===== config.mk =====
export PLATFORM = asap7
export DESIGN_NAME = int_chain
export DESIGN_NICKNAME = d
export VERILOG_FILES = /design/src/rtl/int_chain.sv
export SDC_FILE = /design/constraint.sdc
export NUM_CORES = 1
export LEC_CHECK = 0
export ABC_AREA = 1
export BUFFER_PORTS_ARGS = -buffer_cell BUFx2_ASAP7_75t_R
export CORE_MARGIN = 1.5
export CORE_UTILIZATION = 57
export CORNER = BC
export CTS_BUF_LIST = BUFx8_ASAP7_75t_R BUFx16f_ASAP7_75t_R
export DETAILED_ROUTE_END_ITERATION = 16
export PLACE_DENSITY = 0.8
export SETUP_SLACK_MARGIN = 40.0
export SYNTH_ARGS = -nofsm -noshare
export SYNTH_HDL_FRONTEND = slang
export SYNTH_SLANG_ARGS = --single-unit

===== constraint.sdc =====
# times in ps, capacitances in fF
create_clock -name clk -period 210 [get_ports clk]
set_input_delay 10.5 -clock clk [delete_from_list [all_inputs] [get_ports clk]]
set_output_delay 10.5 -clock clk [all_outputs]
set_load 2 [all_outputs]

===== src/rtl/int_chain.sv =====
// int_chain: cascade of N integrator stages for the CIC decimator chain.
// Each stage adds its input into a wrapping Wout-bit accumulator whenever the
// preceding stage's valid flag is set, so valid tokens move one stage per clock.
// data_out and val_out come directly from the last stage's registers, so no
// input reaches an output combinationally.
module int_chain #(
  parameter int Win  = 19,
  parameter int N    = 3,
  parameter int Wout = 19
) (
  input  logic            clk,
  input  logic            rst,
  input  logic [Win-1:0]  data_in,
  input  logic            val_in,
  output logic [Wout-1:0] data_out,
  output logic            val_out
);

  // Stage-0 operand: data_in sign-extended to the accumulator width.
  logic [Wout-1:0] x0;

  generate
    if (Wout > Win) begin : g_sext
      assign x0 = {{(Wout-Win){data_in[Win-1]}}, data_in};
    end else begin : g_same
      assign x0 = data_in;
    end
  endgenerate

  genvar gi;
  generate
    for (gi = 1; gi <= N; gi++) begin : stage
      logic [Wout-1:0] acc_reg;
      logic            vld_reg;
      logic [Wout-1:0] x_prev;
      logic            v_prev;

      // Select this stage's operand: the sign-extended sample for the first
      // stage, the previous stage's accumulator and valid flag otherwise.
      if (gi == 1) begin : g_first
        assign x_prev = x0;
        assign v_prev = val_in;
      end else begin : g_chain
        assign x_prev = stage[gi-1].acc_reg;
        assign v_prev = stage[gi-1].vld_reg;
      end

      // Accumulate on a valid token (modulo 2^Wout), hold otherwise; reset wins.
      always_ff @(posedge clk) begin
        if (rst) begin
          acc_reg <= '0;
          vld_reg <= 1'b0;
        end else begin
          vld_reg <= v_prev;
          if (v_prev) begin
            acc_reg <= acc_reg + x_prev;
          end
        end
      end
    end
  endgenerate

  assign data_out = stage[N].acc_reg;
  assign val_out  = stage[N].vld_reg;

endmodule


## Yosys cells after proc, flatten, opt, wreduce, memory -nomap -nowiden

Index checks and enable logic that the tools add are counted.

| storage, ports and cells | value |
|---|---|
| register bits after elaboration | 60 |
| latch bits | 0 |
| memory bits (writable) | 0 |
| bits in read-only memories | 0 |
| input port bits | 22 |
| output and inout port bits | 20 |
| logic and storage cells | 9 |
| memories | 0 |

| cells by class | value |
|---|---|
| $add $sub $neg | 3 |
| $mul | 0 |
| divide/modulo/power cells | 0 |
| order comparisons | 0 |
| equal/unequal tests | 0 |
| shift operators | 0 |
| muxes and demuxes | 0 |
| bitwise operators | 0 |
| reductions and logical operators | 0 |

Operator list:

| cell | number |
|---|---|
| adder 19 bit | 3 |

## Logic depth before layout (Yosys ltp)

Gate-level depths: netlist of the first run.

| depth | value |
|---|---|
| depth after elaboration | 1 |
| mapped depth | 12 |
| depth with buffers taken out | 12 |

## Least setup slack after synthesis of the first run

OpenSTA, ideal clock, no wires.

| timing | value |
|---|---|
| kind | register -> register |
| start | register stage[2].acc_reg[1] |
| end | register stage[3].acc_reg[10], in the netlist data_out[10] |
| library setup time | 15.1 ps |
| arrival | 213.6 ps |
| path slack | -18.7 ps |
| stages on the path, launching flop included | 11 |
| path through | DFFHQNx1 -> BUFx3 -> INVx1 -> FAx1 -> INVx1 -> NAND2x1 -> NOR2x1 -> OAI21x1 -> OAI21x1 -> XOR2x2 -> OA21x2 |

| between the ends | value |
|---|---|
| longest elaborated chain between the ends | 1 |

RTL lines:

| item | RTL line | source |
|---|---|---|
| from (decl) | 33 | `logic [Wout-1:0] acc_reg;` |
| from (signal assigned) | 56 | `acc_reg <= acc_reg + x_prev;` |
| adder 19 bit | 56 |  |
| to (signal assigned) | 56 |  |
| to (decl) | 33 |  |

Every way passes these cells.
A chain may end at the register's enable or synchronous reset.

## Final worst setup path of the first run

| timing | value |
|---|---|
| start | register stage[2].acc_reg[0] |
| end | register stage[2].acc_reg[12] |

| between the ends | value |
|---|---|
| longest elaborated chain between the ends | 1 |

RTL lines:

| item | RTL line |
|---|---|
| adder 19 bit | 56 |

Every way passes these cells.

==> metrics.md, run 1 <==
| Metric | Value |
|---|---|
| Syn_area_per_cell | 0.111 um2 |
| VDD IR max | 5.20 mV |
| R2R cell count | 10 |
| Crit-path slowest cell | DFFHQNx2 |
| Max FFs per register | 38 |
| CTS root buf | BUFx8 |
| Synth top area share | 18.0% |
| Detail Placement HPWL | 1430 um |
| Period utilization | 97.7% |
| CTS Buf Count | 9 |
| Gr ovfl total | 0 |
| WHS Endpoint | stage[1].acc_reg[16]$_SDFFE_PP0P_ |
| Post-synth top cells | 142 x INVx1, 110 x AOI21x1, 91 x NOR2x1 |
| DR iter-0 viols | 77 |
| Pre-antenna DRT Iters | 3 |
| Routability congestion estimate | 0.591 |
| Die height | 16.1 um |
| Setup CP Type | register to register |
| Final setup violation count | 0 |
| Comb power frac | 47.4% |
| Share of post-route cells with drive strength above 1 | 37.4% |
| Ys async rst share | 0% |
| Synthesis Warnings | 1 |
| Wire length on M3 | 874 um |
| Largest net degree at the start of global routing | 36 |
| Core Rows | 47 |
| Synth area leaders | DFFHQNx1 18%, AOI21x1 13%, XOR2x2 8.4% |
| Fmax | 4870 MHz |
| Leak pwr | 76.1 nW |
| Clock Latency Late Sink | 40 ps |
| Most used cell, CP | AOI21x1 |
| N_diodes | 0 |
| TritonCTS clock tree | built |
| Sw Share | 38.0% |
| Status | finished clean |
| Slew headroom | 69.2% |
| Commonest register cell after synthesis | DFFHQNx1 |
| Max Fanout on Critical Path | 3 |
| Cells after Synth | 874 |
| Crit path DAT | 236 ps |
| Sequential fraction of the synthesis area | 18.0% |
| Die width | 16.1 um |
| Worst-case clock skew | 1.96 ps |
| Setup Slack @ Placement | -1.44 ps |
| R2r setup slk | 5 ps |
| DIE AREA | 258 um2 |
| Crit start category | register |
| Vias in the first global route | 6399 |
| Clock power share | 23.9% |
| P per Cell Area | 17700 nW/um2 |
| RSZ-0062 raised after global routing | yes |
| Worst path max stage delay | 48 ps |
| Worst min-delay path category | input pin to register |
| Max Cap Violations | 0 |
| Max layer used | M5 |
| Vias | 6869 |
| Syn Std Cell Area | 97.3 um2 |
| Number of synthesized register bits | 60 |
| Synth Net Count | 899 |
| WHS Path Cells | 3 |
| M4 wire len | 113 um |
| Final Net Count | 985 |
| Cell variety after synth | 31 |
| Critical R2R Launch | stage[2].acc_reg[0]$_SDFFE_PP0P_ |
| Worst-Margin Slew | 98.6 ps |
| Post-DR vias/cell | 6.49 |
| Wl on M2 | 706 um |
| P&R area growth vs syn | 12.3% |
| Core ar. | 165 um2 |
| I/O Buffers | 41 |
| Longest Clk Path Bufs | 2 |
| Sink Count | 60 |
| Residual DRC | 0 |
| Hold Path Origin | rst |
| Post-DRT Antenna Nets | 0 |
| Routed WL | 1730 um |
| Fin. max-slew vios | 0 |
| Starting density of the core | 58.9% |
| Crit path time final | 205 ps |
| Top-count cell post-synth | INVx1 |
| H-tree depth | 3 |
| Setup slack after layout | 4.74 ps |
| Switching power total | 0.737 mW |
| Core Util, Final | 66.2% |
| CP Capture Type | register |
| Reg clk slew, reported paths | 11 ps |
| First-pass GRT wire length | 2830 um |
| Req. time, crit path | 241 ps |
| GR Util All Layers | 8.22% |
| Sequential Power Share | 28.7% |
| Filler Cell Count | 896 |
| Final Hold Viols | 0 |
| DR WL/cell | 1.63 um |
| RR Endpoint | stage[2].acc_reg[12]$_SDFFE_PP0P_ |
| # IOs | 42 |
| Worst hold slack | 2.56 ps |
| Int Pwr | 1.20 mW |
| Cells along the critical path | BUFx6f -> NOR2x2 -> FAx1 -> AOI21x1 -> OAI21x1 -> OAI21x1 -> NAND2x2 -> AND2x2 -> AOI21x1 -> AOI21x1 |
| Post-synth top area cell | DFFHQNx1 |
[routing by layer]
layer / global-route usage [%] / vias to the layer above
M1: - / 2889
M2: 18.8 / 3718
M3: 17.1 / 227
M4: 1.80 / 35
M5: 1.97 / 0
M6: 0 / 0
M7: 0 / -
[critical path: cells and delay by family, from the launching register on]
kind / cells / cell delay, ps
AOI/OAI and AO/OA: 5 / 66
adders and majority gates: 1 / 23
buffers and inverters: 1 / 17
DFF: 1 / 48
and+or+nand+nor: 3 / 38
[power by group through the flow]
stage               Clock, mW  Sequential (mW)  Combinational [mW]
floorplan                   0            0.535               0.838
global placement            0            0.565               0.870
detailed placement          0            0.566               0.877
CTS                     0.467            0.556               0.898
global route            0.485            0.560               0.958
finish                  0.463            0.556               0.919
[placed cells by master (no fill, tap or decap), drive strengths merged, types with 25 or more instances in the layout]
master  count
OAI21      64
BUF       128
XOR2       52
NAND2      93
AOI21     110
DFFHQN     60
INV       162
NOR2      101
XNOR2      32
AO21       59
OA21       29
AND2       25
[cell families (layout without fill, tap and decap cells)]
logic type                 count (synthesis)  count (layout)  share of synthesized area, %
AOI/OAI and AO/OA                        271             271                          30.4
xor gates and xnor gates                  84              84                          13.9
adders and majority gates                 20              20                          2.92
buffers and inverters                    199             290                          11.8
DFF                                       60              60                          18.0
and+or+nand+nor                          240             240                          22.9
[worst max-delay path by stage]
stage / startpoint / endpoint / slack (ps) / cells past startpoint
after floorplan: stage[1].acc_reg[0]$_SDFFE_PP0P_ / stage[1].acc_reg[16]$_SDFFE_PP0P_ / -8 / 11
after CTS: stage[1].acc_reg[0]$_SDFFE_PP0P_ / stage[1].acc_reg[12]$_SDFFE_PP0P_ / 5 / 11
final: stage[2].acc_reg[0]$_SDFFE_PP0P_ / stage[2].acc_reg[12]$_SDFFE_PP0P_ / 5 / 10
after global routing: stage[2].acc_reg[0]$_SDFFE_PP0P_ / data_out[12]$_SDFFE_PP0P_ / -1 / 10
after global placement: stage[1].acc_reg[0]$_SDFFE_PP0P_ / stage[2].acc_reg[18]$_SDFFE_PP0P_ / 1 / 11
after detailed placement: stage[1].acc_reg[0]$_SDFFE_PP0P_ / stage[2].acc_reg[18]$_SDFFE_PP0P_ / -1 / 11
[metrics by stage]
| step | total power [mW] | instance area, um2 | TNS [ps] | cells |
|---|---|---|---|---|
| floorplan | 1.37 | 98.5 | -15.9 | 874 |
| global placement | 1.43 | 104 | 0 | 1010 |
| detailed placement | 1.44 | 104 | -1.44 | 1010 |
| CTS | 1.92 | 108 | 0 | 1044 |
| global route | 2.00 | 109 | -2.73 | 1059 |
| finish | 1.94 | 109 | 0 | 1059 |
[area by class of cell]
class | count | area [um2] | share of cell area (%)
well taps | 94 | 2.74 | 2.51
multi-input cells | 615 | 69.2 | 63.3
repair buffers | 116 | 9.84 | 9.00
flip-flops and latches | 60 | 17.8 | 16.2
clock buffers | 12 | 2.25 | 2.05
clock inverters | 4 | 0.233 | 0.213
inverters | 158 | 7.35 | 6.72
[repair_timing]
item | in CTS | in global routing
pin swaps | 31 | 26
endpoints found under the hold margin | 3 | 0
resized for setup | 12 | 6
endpoints found under the setup margin | 45 | 46
setup buffers | 14 | 15
hold buffers | 4 | 0
Note: power is estimated with default switching activity, not from simulation.
==> run 2: changes to the inputs <==
Settings changed: RECOVER_POWER from default to 100, SLEW_MARGIN from default to 0.
==> metrics.md, run 2 (same netlist as run 1, synthesis figures left out) <==
| Metric | Value |
|---|---|
| Setup CP Type | register to register (unchanged) |
| Wire length on M3 | 870 um (was 874 um) |
| N_diodes | 0 (unchanged) |
| Starting density of the core | 58.9% (unchanged) |
| Share of post-route cells with drive strength above 1 | 36.4% (was 37.4%) |
| Fmax | 4890 MHz (was 4870 MHz) |
| CTS root buf | BUFx8 (unchanged) |
| Setup slack after layout | 5.61 ps (was 4.74 ps) |
| DP Area | 104 um2 (unchanged) |
| TritonCTS clock tree | built (unchanged) |
| Total Power | 1.93 mW (was 1.94 mW) |
| GR Util All Layers | 8.22% (unchanged) |
| Detail Placement HPWL | 1430 um (unchanged) |
| Die height | 16.1 um (unchanged) |
| Die width | 16.1 um (unchanged) |
| Routed WL | 1720 um (was 1730 um) |
| Max Fanout on Critical Path | 3 (unchanged) |
| TNS Setup | 0 ps (unchanged) |
| Register area | 17.7 um2 (was 17.8 um2) |
| Post-route cell area | 109 um2 (about the same) |
| Sequential Power Share | 28.7% (about the same) |
| M4 wire len | 115 um (was 113 um) |
| Fin. max-slew vios | 0 (unchanged) |
| Pre-antenna DRT Iters | 3 (unchanged) |
| R2r setup slk | 6 ps (was 5 ps) |
| Worst hold slack | 2.20 ps (was 2.56 ps) |
| CTS Buf Count | 9 (unchanged) |
| Worst path bufs/invs | 2 (was 1) |
| Vias in the first global route | 6399 (unchanged) |
| Reg clk slew, reported paths | 11 ps (about the same) |
| Vias | 6845 (was 6869) |
| Largest net degree at the start of global routing | 36 (unchanged) |
| Switching power total | 0.734 mW (was 0.737 mW) |
| Int Pwr | 1.20 mW (about the same) |
| Core ar. | 165 um2 (unchanged) |
| First-pass GRT wire length | 2830 um (unchanged) |
| P per Cell Area | 17700 nW/um2 (about the same) |
| Filler Cell Count | 906 (was 896) |
| Gr ovfl total | 0 (unchanged) |
| Cells along the critical path | INVx2 -> NAND2x1 -> INVx1 -> FAx1 -> NOR2x1 -> AOI21x1 -> OAI21x1 -> NAND2x1 -> NAND2x1 -> XOR2x2 -> AOI21x1 (was BUFx6f -> NOR2x2 -> FAx1 -> AOI21x1 -> OAI21x1 -> OAI21x1 -> NAND2x2 -> AND2x2 -> AOI21x1 -> AOI21x1) |
| Max Cap Violations | 0 (unchanged) |
| Clock Latency Late Sink | 41 ps (was 40 ps) |
| Final setup violation count | 0 (unchanged) |
| Slew headroom | 69.5% (was 69.2%) |
| # IOs | 42 (unchanged) |
| Post-DR vias/cell | 6.46 (was 6.49) |
| Crit path DAT | 239 ps (was 236 ps) |
| Commonest non-fill, non-tap cells in the layout | 140 x INVx1, 110 x AOI21x1, 85 x NAND2x1 (was 136 x INVx1, 110 x AOI21x1, 85 x NAND2x1) |
| Crit start category | register (unchanged) |
| P&R area growth vs syn | 11.9% (was 12.3%) |
| Sw Share | 38.0% (about the same) |
| Leak pwr | 75.2 nW (was 76.1 nW) |
| Setup Slack @ Placement | -1.44 ps (unchanged) |
| Wl on M2 | 703 um (was 706 um) |
| Req. time, crit path | 244 ps (was 241 ps) |
| Crit-path slowest cell | DFFHQNx1 (was DFFHQNx2) |
| Final Net Count | 985 (unchanged) |
| Worst path max stage delay | 42 ps (was 48 ps) |
| DR iter-0 viols | 71 (was 77) |
| Worst-Margin Slew | 97.7 ps (was 98.6 ps) |
| Crit path time final | 204 ps (was 205 ps) |
| Longest Clk Path Bufs | 2 (unchanged) |
| Max layer used | M5 (unchanged) |
| Core Rows | 47 (unchanged) |
| Worst min-delay path category | input pin to register (unchanged) |
| Max FFs per register | 38 (unchanged) |
| Multi-input logic area | 69.0 um2 (was 69.2 um2) |
| DIE AREA | 258 um2 (unchanged) |
| Final Hold Viols | 0 (unchanged) |
| Residual DRC | 0 (unchanged) |
| RSZ-0062 raised after global routing | yes (unchanged) |
| Worst-case clock skew | 2.07 ps (was 1.96 ps) |
| Delay-heaviest family, CP | simple AND/OR/NAND/NOR gates (was compound AO/OA/AOI/OAI gates) |
| Status | finished clean (unchanged) |
| CP Capture Type | register (unchanged) |
| VDD IR max | 5.16 mV (was 5.20 mV) |
| Routability congestion estimate | 0.591 (unchanged) |
| Most used cell, CP | NAND2x1 (was AOI21x1) |
| Post-DRT Antenna Nets | 0 (unchanged) |
| I/O Buffers | 41 (unchanged) |
| Commonest non-fill, non-tap cell in the layout | INVx1 (unchanged) |
| Period utilization | 97.3% (was 97.7%) |
| Comb power frac | 47.2% (was 47.4%) |
| Sink Count | 60 (unchanged) |
| H-tree depth | 3 (unchanged) |
| DR WL/cell | 1.63 um (about the same) |
| Clock power share | 24.0% (was 23.9%) |
-- run 2: cell count changes in the layout (fill, tap and decap cells not counted) --
| cell | before | now |
|---|---|---|
| NOR2x2 | 19 | 17 |
| AND2x2 | 20 | 21 |
| DFFHQNx2 | 18 | 14 |
| AND2x4 | 5 | 4 |
| BUFx2 | 45 | 56 |
| BUFx3 | 65 | 54 |
| INVx1 | 136 | 140 |
| INVx3 | 4 | 3 |
| INVx2 | 20 | 17 |
| NOR2x1 | 82 | 84 |
| DFFHQNx1 | 42 | 46 |
-- run 2: worst paths after layout --
kind / startpoint / end / cells past startpoint
worst max-delay path: stage[1].acc_reg[0]$_SDFFE_PP0P_ / stage[1].acc_reg[12]$_SDFFE_PP0P_ / 11
worst min-delay path: rst / stage[1].acc_reg[16]$_SDFFE_PP0P_ / 3
worst max register to register: stage[1].acc_reg[0]$_SDFFE_PP0P_ / stage[1].acc_reg[12]$_SDFFE_PP0P_ / 11
worst min register to register: stage[2].vld_reg$_SDFF_PP0_ / data_out[1]$_SDFFE_PP0P_ / 1
-- run 2: worst reg2reg max path: cells and delay by family, from the launching register on --
family,cells,stage delay (ps)
AND/OR/NAND/NOR,4,54
flip-flops,1,42
AO/OA/AOI/OAI,3,34
adder cells (fa/ha/maj),1,26
XOR/XNOR,1,25
buffers and inverters,2,18
-- run 2: stage by stage --
| stage | cells | utilization, % |
|---|---|---|
| after floorplan | 874 | - |
| after global placement | 1010 | 62.7 |
| after detailed placement | 1010 | 62.7 |
| after CTS | 1044 | 65.3 |
| after global routing | 1059 | 65.9 |
| final | 1059 | 65.9 |
-- run 2: area by class of cell --
cell class | count | area share [%]
Clock buffer | 12 | 2.06
Tap cell | 94 | 2.52
Sequential cell | 60 | 16.3
Timing Repair Buffer | 116 | 8.89
Inverter | 158 | 6.68
Multi-Input combinational cell | 615 | 63.4
Clock inverter | 4 | 0.214
-- run 2: power by group through the flow --
stage	Sequential, mW	Clock, mW	Combinational (mW)
2_1_floorplan	0.535	0	0.838
3_3_place_gp	0.565	0	0.870
3_5_place_dp	0.566	0	0.877
4_1_cts	0.556	0.467	0.898
5_1_grt	0.559	0.485	0.951
6_report	0.555	0.464	0.912
-- run 2: routing by layer --
| metal | GRT usage (%) | vias to the layer above |
|---|---|---|
| M1 | - | 2889 |
| M2 | 18.8 | 3698 |
| M3 | 17.1 | 227 |
| M4 | 1.80 | 31 |
| M5 | 1.97 | 0 |
| M6 | 0 | 0 |
| M7 | 0 | - |
-- run 2: what timing repair did --
action                                  in CTS  in global routing
pin swaps                                   31                 26
endpoints found under the setup margin      45                 46
setup buffers                               14                 15
gates resized for setup                     12                  6
endpoints found under the hold margin        3                  0
hold buffers                                 4                  0
==> run 3: changes to the inputs <==
==> constraint.sdc (replaced) <==
# times in ps, capacitances in fF
create_clock -name clk -period 210 [get_ports clk]
set_input_delay 42 -clock clk [delete_from_list [all_inputs] [get_ports clk]]
set_output_delay 42 -clock clk [all_outputs]
set_load 2 [all_outputs]
==> metrics.md, run 3 (same netlist as run 1, synthesis figures left out) <==
| Metric | Value |
|---|---|
| Slew headroom | 76.5% (was 69.5%) |
| Routed WL | 1680 um (was 1720 um) |
| Final setup violation count | 0 (unchanged) |
| Comb power frac | 48.1% (was 47.2%) |
| Residual DRC | 0 (unchanged) |
| Core ar. | 165 um2 (unchanged) |
| Fmax | 4950 MHz (was 4890 MHz) |
| DR iter-0 viols | 75 (was 71) |
| Multi-input logic area | 69.2 um2 (was 69.0 um2) |
| Pre-antenna DRT Iters | 4 (was 3) |
| N_diodes | 0 (unchanged) |
| Longest Clk Path Bufs | 2 (unchanged) |
| # IOs | 42 (unchanged) |
| CP Capture Point | stage[1].acc_reg[8]$_SDFFE_PP0P_ (was stage[1].acc_reg[12]$_SDFFE_PP0P_) |
| Sw Share | 38.7% (was 38.0%) |
| Die width | 16.1 um (unchanged) |
| Switching power total | 0.735 mW (was 0.734 mW) |
| Post-DRT Antenna Nets | 0 (unchanged) |
| Register area | 17.8 um2 (was 17.7 um2) |
| CP Capture Type | register (unchanged) |
| Crit path time final | 202 ps (was 204 ps) |
| Sink Count | 60 (unchanged) |
| Clock Latency Late Sink | 41 ps (about the same) |
| R2r setup slk | 8 ps (was 6 ps) |
| Reg clk slew, reported paths | 12 ps (was 11 ps) |
| DP Area | 104 um2 (about the same) |
| Filler Cell Count | 879 (was 906) |
| Crit path DAT | 234 ps (was 239 ps) |
| Setup CP Type | register to register (unchanged) |
| Sequential Power Share | 29.5% (was 28.7%) |
| Fin. max-slew vios | 0 (unchanged) |
| DR WL/cell | 1.57 um (was 1.63 um) |
| CTS root buf | BUFx8 (unchanged) |
| Gr ovfl total | 0 (unchanged) |
| Leak pwr | 77.2 nW (was 75.2 nW) |
| Period utilization | 96.2% (was 97.3%) |
| RSZ-0062 raised after global routing | yes (unchanged) |
| Clock power share | 22.3% (was 24.0%) |
| Max Fanout on Critical Path | 3 (unchanged) |
| Max FFs per register | 38 (unchanged) |
| Post-DR vias/cell | 6.42 (was 6.46) |
| Worst min-delay path category | input pin to register (unchanged) |
| RR Endpoint | stage[1].acc_reg[8]$_SDFFE_PP0P_ (was stage[1].acc_reg[12]$_SDFFE_PP0P_) |
| R2R cell count | 10 (was 11) |
| Worst-Margin Slew | 75.3 ps (was 97.7 ps) |
| Wire length on M3 | 848 um (was 870 um) |
| Die height | 16.1 um (unchanged) |
| Vias | 6845 (unchanged) |
| Final Hold Viols | 0 (unchanged) |
| Critical Path Source | stage[1].acc_reg[0]$_SDFFE_PP0P_ (unchanged) |
| Req. time, crit path | 242 ps (was 244 ps) |
| Core Rows | 47 (unchanged) |
| Detail Placement HPWL | 1410 um (was 1430 um) |
| Vias in the first global route | 6498 (was 6399) |
| CTS Buf Count | 9 (unchanged) |
| I/O Buffers | 41 (unchanged) |
| Commonest non-fill, non-tap cells in the layout | 133 x INVx1, 110 x AOI21x1, 86 x NAND2x1 (was 140 x INVx1, 110 x AOI21x1, 85 x NAND2x1) |
| Wl on M2 | 689 um (was 703 um) |
| Total Power | 1.90 mW (was 1.93 mW) |
| M4 wire len | 105 um (was 115 um) |
| Commonest non-fill, non-tap cell in the layout | INVx1 (unchanged) |
| First-pass GRT wire length | 2810 um (was 2830 um) |
| Share of post-route cells with drive strength above 1 | 38.4% (was 36.4%) |
| Routability congestion estimate | 0.591 (about the same) |
| GR Util All Layers | 8.06% (was 8.22%) |
| H-tree depth | 3 (unchanged) |
| P&R area growth vs syn | 13.0% (was 11.9%) |
| Int Pwr | 1.17 mW (was 1.20 mW) |
| Post-route cell area | 110 um2 (was 109 um2) |
| Crit start category | register (unchanged) |
| Starting density of the core | 58.9% (unchanged) |
| Placed insts | 1014 (was 1010) |
| Status | finished clean (unchanged) |
| DIE AREA | 258 um2 (unchanged) |
| Largest net degree at the start of global routing | 36 (unchanged) |
| Worst-case clock skew | 2.28 ps (was 2.07 ps) |
| # hold bufs at CTS | 0 (was 4) |
| Final Net Count | 992 (was 985) |
| VDD IR max | 5.18 mV (was 5.16 mV) |
| Non-Filler Instances | 1066 (was 1059) |
| Max Cap Violations | 0 (unchanged) |
| Critical R2R Launch | stage[1].acc_reg[0]$_SDFFE_PP0P_ (unchanged) |
| TritonCTS clock tree | built (unchanged) |
| P per Cell Area | 17300 nW/um2 (was 17700 nW/um2) |
## run 3: cell types whose count changed in the layout (fill, tap and decap cells not counted), moves of 7 or more
cell      before  now
BUFx2         56   39
BUFx3         54   77
DFFHQNx1      46   39
DFFHQNx2      14   21
INVx1        140  133
INVx2         17   24
## run 3: power groups by stage
stage / clock, mW / sequential, mW / combinational [mW]
after floorplan: 0 / 0.535 / 0.838
after detailed placement: 0 / 0.571 / 0.868
final: 0.425 / 0.562 / 0.915
after global routing: 0.443 / 0.565 / 0.956
after global placement: 0 / 0.570 / 0.860
after CTS: 0.428 / 0.561 / 0.894
## run 3: worst min-delay path by stage
stage                                        end  slack, ps                        start  depth (start not counted)
5_1_grt         stage[1].acc_reg[1]$_SDFFE_PP0P_         24                       val_in                          3
4_1_cts        stage[1].acc_reg[12]$_SDFFE_PP0P_         25                       val_in                          3
2_1_floorplan           data_out[1]$_SDFFE_PP0P_         48     data_out[1]$_SDFFE_PP0P_                          1
6_report       stage[1].acc_reg[12]$_SDFFE_PP0P_         26                       val_in                          3
3_5_place_dp            data_out[1]$_SDFFE_PP0P_         49  stage[2].vld_reg$_SDFF_PP0_                          1
3_3_place_gp            data_out[1]$_SDFFE_PP0P_         49  stage[2].vld_reg$_SDFF_PP0_                          1
## run 3: per-layer routing
layer | global-route usage, % | vias to the layer above | share of wire, %
M5 | 2.02 | 0 | 2.1
M2 | 18.3 | 3677 | 41
M6 | 0 | 0 | 0
M7 | 0 | - | 0
M4 | 1.92 | 33 | 6.3
M1 | - | 2905 | -
M3 | 16.6 | 230 | 51
## run 3: cell type report
cell class / count / area share (%)
inverters: 158 / 6.76
clock inverters: 6 / 0.305
flip-flops and latches: 60 / 16.2
clock buffers: 10 / 1.72
multi-input cells: 615 / 62.9
well taps: 94 / 2.49
repair buffers: 123 / 9.64
## run 3: per-stage QoR
| stage | TNS (ps) | util (%) | hold slack, ps | setup WS, ps |
|---|---|---|---|---|
| CTS | 0 | 65.5 | 24.6 | 5.87 |
| global route | -4.21 | 66.6 | 24.2 | -1.60 |
| floorplan | -15.9 | - | 47.6 | -7.61 |
| detailed placement | -37.6 | 62.8 | 49.5 | -12.6 |
| finish | 0 | 66.6 | 25.8 | 7.88 |
| global placement | -29.1 | 62.8 | 48.7 | -11.4 |
## run 3: critical path: stages, from the launching register on
cell and delay, ps:
DFFHQNx1 41, INVx2 8, NAND2x1 10, INVx1 10, FAx1 27, NOR2x1 18, AOI21x1 14, OAI21x1 11
BUFx3 15, XOR2x2 22, OA21x2 15
## run 3: what timing repair did
item	CTS	global route
setup buffers	19	17
endpoints found under the hold margin	0	0
resized for setup	18	14
endpoints found under the setup margin	48	52
pin swaps	23	27
